--- config.mk ---
export PLATFORM = ihp-sg13g2
export DESIGN_NAME = serial_addsub_128
export DESIGN_NICKNAME = d
export VERILOG_FILES = /design/src/rtl/alu_pkg.sv /design/src/rtl/addsub_chunk.sv /design/src/rtl/serial_addsub_128.sv
export SDC_FILE = /design/constraint.sdc
export NUM_CORES = 1
export LEC_CHECK = 0
export BUFFER_PORTS_ARGS = -buffer_cell sg13g2_buf_4
export CORE_ASPECT_RATIO = 1.75
export CORE_MARGIN = 24
export CORE_UTILIZATION = 50
export CTS_BUF_LIST = sg13g2_buf_2 sg13g2_buf_4 sg13g2_buf_8
export DETAILED_ROUTE_END_ITERATION = 10
export PLACE_DENSITY = 0.7
export RECOVER_POWER = 50
export SKIP_LAST_GASP = 1
export SLEW_MARGIN = 20
export SYNTH_ARGS = -nofsm -noshare
export SYNTH_HDL_FRONTEND = slang
export SYNTH_SLANG_ARGS = --single-unit
export TNS_END_PERCENT = 1
--- constraint.sdc ---
create_clock -name clk -period 3.6 [get_ports clk]
set_input_delay 0.9 -clock clk [delete_from_list [all_inputs] [get_ports clk]]
set_output_delay 0.9 -clock clk [all_outputs]
set_load 0.02 [all_outputs]
--- src/rtl/alu_pkg.sv ---
`default_nettype none
// +------------------------------------------------------------------+
// | alu_pkg                                                          |
// | Shared datapath width and FSM state encoding for serial_addsub.  |
// | Revision: 1.0                                                    |
// +------------------------------------------------------------------+
package alu_pkg;

  localparam int DATA_W = 128;

  typedef enum logic [1:0] {
    ST_IDLE = 2'd0,
    ST_RUN  = 2'd1,
    ST_DONE = 2'd2
  } state_t;

endpackage : alu_pkg
`default_nettype wire

--- src/rtl/addsub_chunk.sv ---
`default_nettype none
// +------------------------------------------------------------------+
// | addsub_chunk                                                     |
// | One CHUNK_W-bit add/subtract slice with carry and MSB carry-in.  |
// | Revision: 1.0                                                    |
// +------------------------------------------------------------------+
module addsub_chunk #(
  parameter int CHUNK_W = 32
) (
  input  logic [CHUNK_W-1:0] a,
  input  logic [CHUNK_W-1:0] b,
  input  logic               mode,
  input  logic               cin,
  output logic [CHUNK_W-1:0] sum,
  output logic               cout,
  output logic               msb_cin
);

  logic [CHUNK_W-1:0] w_b_eff;
  logic [CHUNK_W:0]   w_full;

  assign w_b_eff = mode ? ~b : b;
  assign w_full  = {1'b0, a} + {1'b0, w_b_eff} + {{CHUNK_W{1'b0}}, cin};
  assign sum     = w_full[CHUNK_W-1:0];
  assign cout    = w_full[CHUNK_W];
  // Carry into the top bit recovered from its sum bit and operand bits.
  assign msb_cin = w_full[CHUNK_W-1] ^ a[CHUNK_W-1] ^ w_b_eff[CHUNK_W-1];

endmodule : addsub_chunk
`default_nettype wire

--- src/rtl/serial_addsub_128.sv ---
`default_nettype none
// +------------------------------------------------------------------+
// | serial_addsub_128                                                |
// | 128-bit add/subtract computed one CHUNK_W slice per clock.       |
// | Revision: 1.0                                                    |
// +------------------------------------------------------------------+
module serial_addsub_128
  import alu_pkg::*;
#(
  parameter int CHUNK_W = 32
) (
  input  logic              clk,
  input  logic              rst_n,
  input  logic              start,
  input  logic              mode,
  input  logic [DATA_W-1:0] a,
  input  logic [DATA_W-1:0] b,
  output logic              busy,
  output logic              done,
  output logic [DATA_W-1:0] result,
  output logic              cout,
  output logic              ovf
);

  localparam int NCHUNK = DATA_W / CHUNK_W;
  localparam int CNT_W  = (NCHUNK > 1) ? $clog2(NCHUNK) : 1;
  localparam logic [CNT_W-1:0] LAST_CNT = CNT_W'(NCHUNK - 1);

  state_t             r_state;
  logic [DATA_W-1:0]  r_a;
  logic [DATA_W-1:0]  r_b;
  logic               r_mode;
  logic               r_carry;
  logic [CNT_W-1:0]   r_cnt;

  logic [CHUNK_W-1:0] w_sum;
  logic               w_cout;
  logic               w_msb_cin;

  // Operands shift right each slice so the adder always sees the low chunk.
  addsub_chunk #(
    .CHUNK_W (CHUNK_W)
  ) u_chunk (
    .a       (r_a[CHUNK_W-1:0]),
    .b       (r_b[CHUNK_W-1:0]),
    .mode    (r_mode),
    .cin     (r_carry),
    .sum     (w_sum),
    .cout    (w_cout),
    .msb_cin (w_msb_cin)
  );

  always_ff @(posedge clk or negedge rst_n) begin
    if (!rst_n) begin
      r_state <= ST_IDLE;
      r_a     <= '0;
      r_b     <= '0;
      r_mode  <= 1'b0;
      r_carry <= 1'b0;
      r_cnt   <= '0;
      busy    <= 1'b0;
      done    <= 1'b0;
      result  <= '0;
      cout    <= 1'b0;
      ovf     <= 1'b0;
    end else begin
      case (r_state)
        ST_IDLE: begin
          done <= 1'b0;
          if (start) begin
            r_a     <= a;
            r_b     <= b;
            r_mode  <= mode;
            r_carry <= mode;
            r_cnt   <= '0;
            busy    <= 1'b1;
            r_state <= ST_RUN;
          end
        end
        ST_RUN: begin
          // Result fills from the top; after NCHUNK shifts slice 0 sits at the LSB.
          result  <= {w_sum, result[DATA_W-1:CHUNK_W]};
          r_a     <= r_a >> CHUNK_W;
          r_b     <= r_b >> CHUNK_W;
          r_carry <= w_cout;
          if (r_cnt == LAST_CNT) begin
            busy    <= 1'b0;
            done    <= 1'b1;
            cout    <= w_cout;
            ovf     <= w_cout ^ w_msb_cin;
            r_state <= ST_DONE;
          end else begin
            r_cnt <= r_cnt + 1'b1;
          end
        end
        ST_DONE: begin
          done    <= 1'b0;
          r_state <= ST_IDLE;
        end
        default: begin
          busy    <= 1'b0;
          done    <= 1'b0;
          r_state <= ST_IDLE;
        end
      endcase
    end
  end

endmodule : serial_addsub_128
`default_nettype wire

Yosys cells after proc, flatten, opt, wreduce, memory -nomap -nowiden:

Cells that the tools add are included.

* input port bits: 260
* word-level logic and storage cells: 51
* output and inout port bits: 132
* register bits after elaboration: 394

* reductions and logical operators: 8
* $add $sub $neg: 3
* muxes and demuxes: 18
* equality and inequality tests: 6
* bitwise gates (word level): 5

Operators with widths (number)
* one-hot mux 128 bit (2 select lines): 2
* two-way mux 128 bit: 2
* adder 32 x 32 -> 33 bit: 1
* adder 33 x 1 -> 33 bit: 1
* two-way mux 32 bit: 1
* NOT 32 bit: 1
* two-way mux 2 bit: 4
* one-hot mux 2 bit (2 select lines): 2
* AND reduction 2 bit: 4
* != test 2 bit, second input constant: 3
* AND reduction 3 bit: 2
* two-way mux 1 bit: 5
* == test 2 bit, second input constant: 2
* one-hot mux 1 bit (3 select lines): 1
* XOR 1 bit: 3
* adder 2 x 1 -> 2 bit, second input constant: 1
* == test 2 x 1 -> 1 bit, second input constant: 1
* zero test 2 bit: 1
* one-hot mux 1 bit (2 select lines): 1
* nonzero test 2 bit: 1
* NOT 1 bit: 1

Logic depth before layout (Yosys ltp):

Gate-level depths: netlist of the first run.

* depth in word-level cells: 7
* mapped depth: 16
* gate-level depth less buffers: 12

Modules after synthesis:

A second synthesis of the first run with hierarchy kept.

* cell total of the unflattened synthesis: 2340
* area total of the unflattened synthesis: 39001.3 µm²

Modules (own cells, without submodules)
* serial_addsub_128: area each 32105.8 µm², cells an instance 1657, instances 1, sequential area each 19301.6 µm²
* addsub_chunk: area each 6895.6 µm², cells an instance 683, instances 1, sequential area each 0.0 µm²

Worst setup path after synthesis of the first run:

No wires, ideal clock.

* path kind: flip-flop to flip-flop
* from: register r_b[3]
* to: register ovf
* data required time: 3.478 ns
* buffers on the path: 2
* library setup time: 0.122 ns
* slack: 1.662 ns
* arrival time: 1.816 ns
* clock period less this slack: 1.938 ns
* cell stages (with the launch flop): 15
* cell sequence: dfrbpq_1 buf_16 nor2b_2 nand3b_1 a22oi_1 a221oi_1 or2_1 nand4_1 buf_4 a221oi_1 nor4_2 a21o_2 a21o_2 xnor2_1 mux2_1

* longest elaborated chain between the ends: 7

Ends and longest elaborated chain
* from (decl): RTL line serial_addsub_128.sv:31 `logic [DATA_W-1:0] r_b;`
* from (signal assigned): RTL line serial_addsub_128.sv:84 `r_b <= r_b >> CHUNK_W;`
* NOT 32 bit: RTL line addsub_chunk.sv:22 `assign w_b_eff = mode ? ~b : b;`
* two-way mux 32 bit *: RTL line addsub_chunk.sv:22
* adder 32 x 32 -> 33 bit *: RTL line addsub_chunk.sv:23 `assign w_full = {1'b0, a} + {1'b0, w_b_eff} + {{CHUNK_W{1'b0}}, cin};`
* adder 33 x 1 -> 33 bit *: RTL line addsub_chunk.sv:23
* XOR 1 bit (2 in series): RTL line addsub_chunk.sv:27 `assign msb_cin = w_full[CHUNK_W-1] ^ a[CHUNK_W-1] ^ w_b_eff[CHUNK_W-1];`
* XOR 1 bit *: RTL line serial_addsub_128.sv:90 `ovf <= w_cout ^ w_msb_cin;`
* to (signal assigned): RTL line serial_addsub_128.sv:90
* to (decl): RTL line serial_addsub_128.sv:22 `output logic ovf`

Mark *: on every way between the ends. The rest lies on a longest branch, timed or not.
A chain may end at the register's enable or synchronous reset.

Worst setup path after layout of the first run:

* from: register r_mode
* to: register ovf

* longest elaborated chain between the ends: 6

Ends and longest elaborated chain
* from (decl): RTL line serial_addsub_128.sv:32 `logic r_mode;`
* from (signal assigned): RTL line serial_addsub_128.sv:73 `r_mode <= mode;`
* two-way mux 32 bit *: RTL line addsub_chunk.sv:22
* adder 32 x 32 -> 33 bit: RTL line addsub_chunk.sv:23
* adder 33 x 1 -> 33 bit: RTL line addsub_chunk.sv:23
* XOR 1 bit (2 in series): RTL line addsub_chunk.sv:27
* XOR 1 bit *: RTL line serial_addsub_128.sv:90

Marks and branches as above.

==> flow_metrics.env, run 1 <==
export IMPL_die_x_um=255
export IMPL_status="complete, no violations"
export IMPL_max_stage_delay_ps=320
export IMPL_crit_type="reg2reg"
export IMPL_nWellTaps=0
export IMPL_drtIter0Drc=1191
export IMPL_num_rows=95
export IMPL_fmax_ghz=0.354
export IMPL_worst_path_max_fanout=7
export IMPL_slew_viol_final=0
export IMPL_dr_pass1_iters=5
export IMPL_drv_fanout=0
export IMPL_crit_chain="buf_1 > buf_1 > buf_1 > or3_1 > a22oi_1 > a221oi_1 > or2_1 > nand4_1 > a221oi_1 > nor4_2 > a21o_2 > a21o_2 > xnor2_1 > mux2_1"
export IMPL_cts_buffers=59
export IMPL_cp_start_kind="register"
export IMPL_p_per_area_nw_per_um2=474
export IMPL_grt_max_degree=9
export IMPL_first_global_vias=17974
export IMPL_yosys_warnings=1
export IMPL_syn_area_per_cell_sq_um=16.7
export IMPL_hold_viol_final=0
export IMPL_slowest_stage="nand4_1"
export IMPL_grt_pass1_wl_mm=133
export IMPL_yosysSeqAreaShare_pct=51.3
export IMPL_fin_skew_ps=14.8
export IMPL_h_tree_depth=3
export IMPL_antenna_found_initial=1
export IMPL_grt_usage_pct=11.1
export IMPL_clkTransAtPathRegs_ps=30
export IMPL_drive_gt1_share_pct=12.4
export IMPL_wl_mm=89.5
export IMPL_ys_ff_latch=394
export IMPL_ys_flop_type="dfrbpq_1"
export IMPL_synth_area_sq_um=37700
export IMPL_drc=0
export IMPL_final_antenna_net_count=0
export IMPL_clock_latency_ps=330
export IMPL_n_antenna_cell=0
export IMPL_setup_tns_ps=0
export IMPL_cp_common_cell="buf_1"
export IMPL_ys_types=43
export IMPL_synth_fp_nets=2519
export IMPL_cts_resized_gates=0
export IMPL_clkSinkCount=394
export IMPL_postCtsHoldBufs=0
export IMPL_worst_pin_slew_ps=770
export IMPL_hold_slack_ps=280
export IMPL_pin_count=392
export IMPL_num_vias=17751
export IMPL_reg2reg_slack_ps=770
export IMPL_fp_dieArea_sq_um=105000
export IMPL_synthCells=2259
export IMPL_gp_congestion=0.597
export IMPL_vias_per_cell=6.34
export IMPL_reg2reg_from="r_mode"
export IMPL_slew_headroom_pct=69.3
export IMPL_clock_root_buffer="buf_8"
export IMPL_syn2layout_area_growth_pct=16.5
export IMPL_postCtsSetupRepairBufs=0
export IMPL_setup_viol=0
export IMPL_post_route_period_util_pct=78.5
export IMPL_hp_start="r_a[19]"
export IMPL_cts_tree="built"
export IMPL_clockBufferDepth=3
export IMPL_critPathRequiredTime_ps=3810
export IMPL_final_cell_count_no_fill=2800
export IMPL_fp_dieH_um=411
export IMPL_placedCellCount=2732
export IMPL_nNetsFinal=3053
export IMPL_hold_class="reg2reg"
export IMPL_core_sq_um=74500
export IMPL_worst_path_buf_inv=3
export IMPL_vdd_drop_max_uv=9170
export IMPL_port_buffers=391
export IMPL_hpwl_mm=74.8
export IMPL_path_delay_family="compound AO/OA/AOI/OAI gates"
export IMPL_initial_core_util_pct=50.6
export IMPL_utilization_pct=58.9
export IMPL_drv_cap=0
export IMPL_p_leak_nw=2170
export IMPL_critPathArrivalTime_ps=3030
export IMPL_critPathCaptureType="register"
export IMPL_reg2regPathDepth=14
export IMPL_reg2reg_to="ovf"
export IMPL_wl_per_cell_um=31.9
export IMPL_min_path_cells=2
export IMPL_holdPathEnd="r_a[19]"
export IMPL_min_period_ps=2830
export IMPL_rsz0062_at_grt="no"
export IMPL_grt_remaining_overflow=0
==> tightest hold or removal path: stages (launching register included) <==
cell and delay, ps:
dfrbpq_1 180, nand2_1 30, o21ai_1 40
==> per-layer routing <==
layer   track usage (%)  routed length, um  vias up  share of wire, %
Metal5                0                 19        -             0.021
Metal1                -                  -     9034                 -
Metal4            0.788               4810        4               5.4
Metal2             27.0              44400     8134                50
Metal3             17.4              40300      579                45
==> metrics by stage <==
| stage | instance area, sq um | worst slack [ps] | power [mW] |
|---|---|---|---|
| 3_5_place_dp | 43300 | 846 | 18.9 |
| 4_1_cts | 44900 | 845 | 21.3 |
| 3_3_place_gp | 43300 | 907 | 18.6 |
| 5_1_grt | 43900 | 587 | 22.1 |
| 2_1_floorplan | 37700 | 1660 | 16.2 |
| 6_report | 43900 | 774 | 20.8 |
==> cell usage in the layout, fill, tap and decap left out, drive strengths merged, types with 20 or more instances in the layout <==
cell and instances:
a21oi 253, a22oi 94, and2 190, buf 749, dfrbpq 394, inv 107, mux2 124, nand2 248
nand2b 36, nand3 37, nor2 73, nor2b 20, nor3 28, o21ai 271, or2 20, xnor2 73
xor2 26
==> cells in the mapped netlist, types with 15 or more instances <==
library cell	count	area share [%]
buf_1	158	3.0
dfrbpq_1	394	51
or2_1	18	0.43
a22oi_1	94	2.7
nor2_1	71	1.4
and2_1	190	4.6
nand2b_1	35	0.84
nand3_1	37	0.89
buf_4	15	0.58
mux2_1	123	5.9
o21ai_1	271	6.5
nand2_1	247	4.8
nor2b_1	19	0.46
buf_2	17	0.41
inv_1	100	1.4
a21oi_1	250	6.0
nor3_1	27	0.65
xor2_1	26	1.0
xnor2_1	73	2.8
==> state kept, by name, summed over array words and instances, names as in the netlist <==
register  flops
r_cnt         2
ovf           1
r_b         128
r_state       2
cout          1
r_mode        1
result      128
busy          1
done          1
r_carry       1
r_a         128
==> logic make-up (layout without fill, tap and decap cells) <==
family	Yosys count	after routing	share of synthesized area, %
simple gates	683	683	15.3
compound gates	644	644	16.3
flops	394	394	51.3
buf+inv	315	856	7.34
mux	124	124	5.98
xor+xnor	99	99	3.82
==> area by class of cell <==
cell class,instances,area [sq um]
Clock buffer,65,1530
Clock inverter,3,21.8
Fill cell,4005,30600
Inverter,104,577
Multi-Input combinational cell,1550,15600
Sequential cell,394,19300
Timing Repair Buffer,684,6870
==> where the power goes <==
part / internal, mW / switching [mW]
Clock: 1.33 / 1.11
Sequential: 8.81 / 1.01
Combinational: 3.62 / 4.93
==> how the worst max path moves through the flow <==
stage / startpoint / slack, ps / end / depth (start not counted)
detailed placement: r_mode / 850 / ovf / 14
global placement: r_mode / 910 / ovf / 14
global route: r_mode / 590 / ovf / 14
CTS: r_mode / 840 / ovf / 14
floorplan: r_b[3] / 1660 / ovf / 14
finish: r_mode / 770 / ovf / 14
(Power assumes the default switching activity.)
==> run 2: changes to the inputs <==
- clock period: 3.6 -> 2.71 ns (I/O delays scaled with it)
==> flow_metrics.env, run 2 (synthesis results as in run 1) <==
export IMPL_drive_gt1_share_pct=14.2
export IMPL_grt_usage_pct=11.1
export IMPL_rsz0062_at_grt="no"
export IMPL_fp_dieH_um=411
export IMPL_grt_max_degree=9
export IMPL_setup_viol=0
export IMPL_drtIter0Drc=1086
export IMPL_final_antenna_net_count=0
export IMPL_drv_fanout=0
export IMPL_first_global_vias=17971
export IMPL_grt_remaining_overflow=0
export IMPL_nNetsFinal=3076
export IMPL_fp_dieArea_sq_um=105000
export IMPL_reg_top3="r_a x128, r_b x128, result x128"
export IMPL_wl_metal2_mm=44.6
export IMPL_slew_viol_final=0
export IMPL_crit_type="reg2reg"
export IMPL_critPathCaptureType="register"
export IMPL_max_stage_delay_ps=240
export IMPL_crit_chain="buf_2 > buf_2 > buf_1 > xor2_1 > nand2_1 > a22oi_1 > a221oi_1 > or2_1 > nand4_1 > buf_4 > a221oi_1 > nor4_2 > buf_1 > a21o_2 > a21o_2 > xnor2_1 > mux2_1"
export IMPL_p_per_area_nw_per_um2=630
export IMPL_slew_headroom_pct=81.4
export IMPL_route_metal4_wl_mm=5.16
export IMPL_vdd_drop_max_uv=10900
export IMPL_cts_buffers=59
export IMPL_wl_per_cell_um=31.9
export IMPL_h_tree_depth=3
export IMPL_worst_path_buf_inv=5
export IMPL_clkSinkCount=394
export IMPL_reg2reg_slack_ps=230
export IMPL_wl_mm=90.1
export IMPL_critPathArrivalTime_ps=2690
export IMPL_min_period_ps=2480
export IMPL_clock_root_buffer="buf_8"
export IMPL_layout_commonest_cell="dfrbpq_1"
export IMPL_slowest_stage="dfrbpq_1"
export IMPL_worst_path_max_fanout=8
export IMPL_place_ws_ps=172
export IMPL_place_area_sq_um=43500
export IMPL_initial_core_util_pct=50.6
export IMPL_setup_tns_ps=0
export IMPL_clock_latency_ps=330
export IMPL_critPathRequiredTime_ps=2910
export IMPL_port_buffers=391
export IMPL_grt_pass1_wl_mm=134
export IMPL_gp_congestion=0.599
export IMPL_pin_count=392
export IMPL_antenna_found_initial=2
export IMPL_clkTransAtPathRegs_ps=30
export IMPL_drc=0
export IMPL_clockBufferDepth=3
export IMPL_syn2layout_area_growth_pct=17.8
export IMPL_p_total_mw=27.9
export IMPL_core_sq_um=74500
export IMPL_post_route_period_util_pct=91.6
export IMPL_cp_start_kind="register"
export IMPL_nWellTaps=0
export IMPL_fin_skew_ps=17.7
export IMPL_n_antenna_cell=0
export IMPL_vias_per_cell=6.30
export IMPL_fmax_ghz=0.403
export IMPL_hold_viol_final=0
export IMPL_worst_pin_slew_ps=466
export IMPL_cts_tree="built"
export IMPL_final_setup_worst_slack_ps=229
export IMPL_drv_cap=0
export IMPL_layout_common_cells="dfrbpq_1, buf_1, buf_4, o21ai_1, a21oi_1"
export IMPL_dr_pass1_iters=5
export IMPL_status="complete, no violations"
export IMPL_num_rows=95
export IMPL_final_area_sq_um=44400
export IMPL_p_leak_nw=2150
export IMPL_die_x_um=255
export IMPL_hpwl_mm=75.7
export IMPL_path_delay_family="compound AO/OA/AOI/OAI gates"
export IMPL_metal3_length_mm=40.4
export IMPL_hold_class="reg2reg"
export IMPL_num_vias=17779
## run 2: cell count changes in the layout (fill, tap and decap cells not counted)
cell	delta
buf_4	+44
buf_1	-32
buf_2	+12
buf_8	-1
inv_1	-1
## run 2: power by group
part	internal [mW]	switching, mW
clock	1.77	1.45
sequential	11.7	1.38
combinational	5.08	6.57
## run 2: worst min-delay path, stage by stage (launching register included)
cell      delay (ps)
dfrbpq_1         170
nand2_1           40
o21ai_1           40
## run 2: layout make-up
class                      count  area (sq um)
fill                        3990         30100
sequential                   394         19300
multi-input combinational   1550         15600
timing repair buffer         707          7360
clock buffer                  65          1530
inverter                     104           577
clock inverter                 2          16.3
## run 2: worst paths after layout
path,start,endpoint,cells after the start
worst max-delay path,r_mode,ovf,17
worst min-delay path,r_a[13],r_a[13],2
worst max register to register,r_mode,ovf,17
worst min register to register,r_a[13],r_a[13],2
max in group asynchronous,rst_n,result[79],5
min in group asynchronous,rst_n,r_a[117],2
## run 2: what timing repair did
| item | in CTS | in global routing |
|---|---|---|
| resized for setup | 0 | 1 |
| setup endpoints to repair | 0 | 3 |
| setup buffers | 0 | 3 |
| endpoints found under the hold margin | 0 | 0 |
| hold buffers | 0 | 0 |
## run 2: per-layer routing
layer   vias up  global-route usage [%]  share of wire (%)
Metal1     9083                       -                  -
Metal3      534                    17.5                 45
Metal4        0                    1.10                5.7
Metal5        -                       0                  0
Metal2     8162                    26.9                 49
## run 2: through the flow
| step | util (%) | hold slack [ps] | std cells |
|---|---|---|---|
| after floorplan | - | 262 | 2259 |
| final | 59.6 | 280 | 2822 |
| after detailed placement | 58.4 | 275 | 2752 |
| after CTS | 60.5 | 284 | 2819 |
| after global routing | 59.6 | 291 | 2822 |
| after global placement | 58.4 | 270 | 2752 |
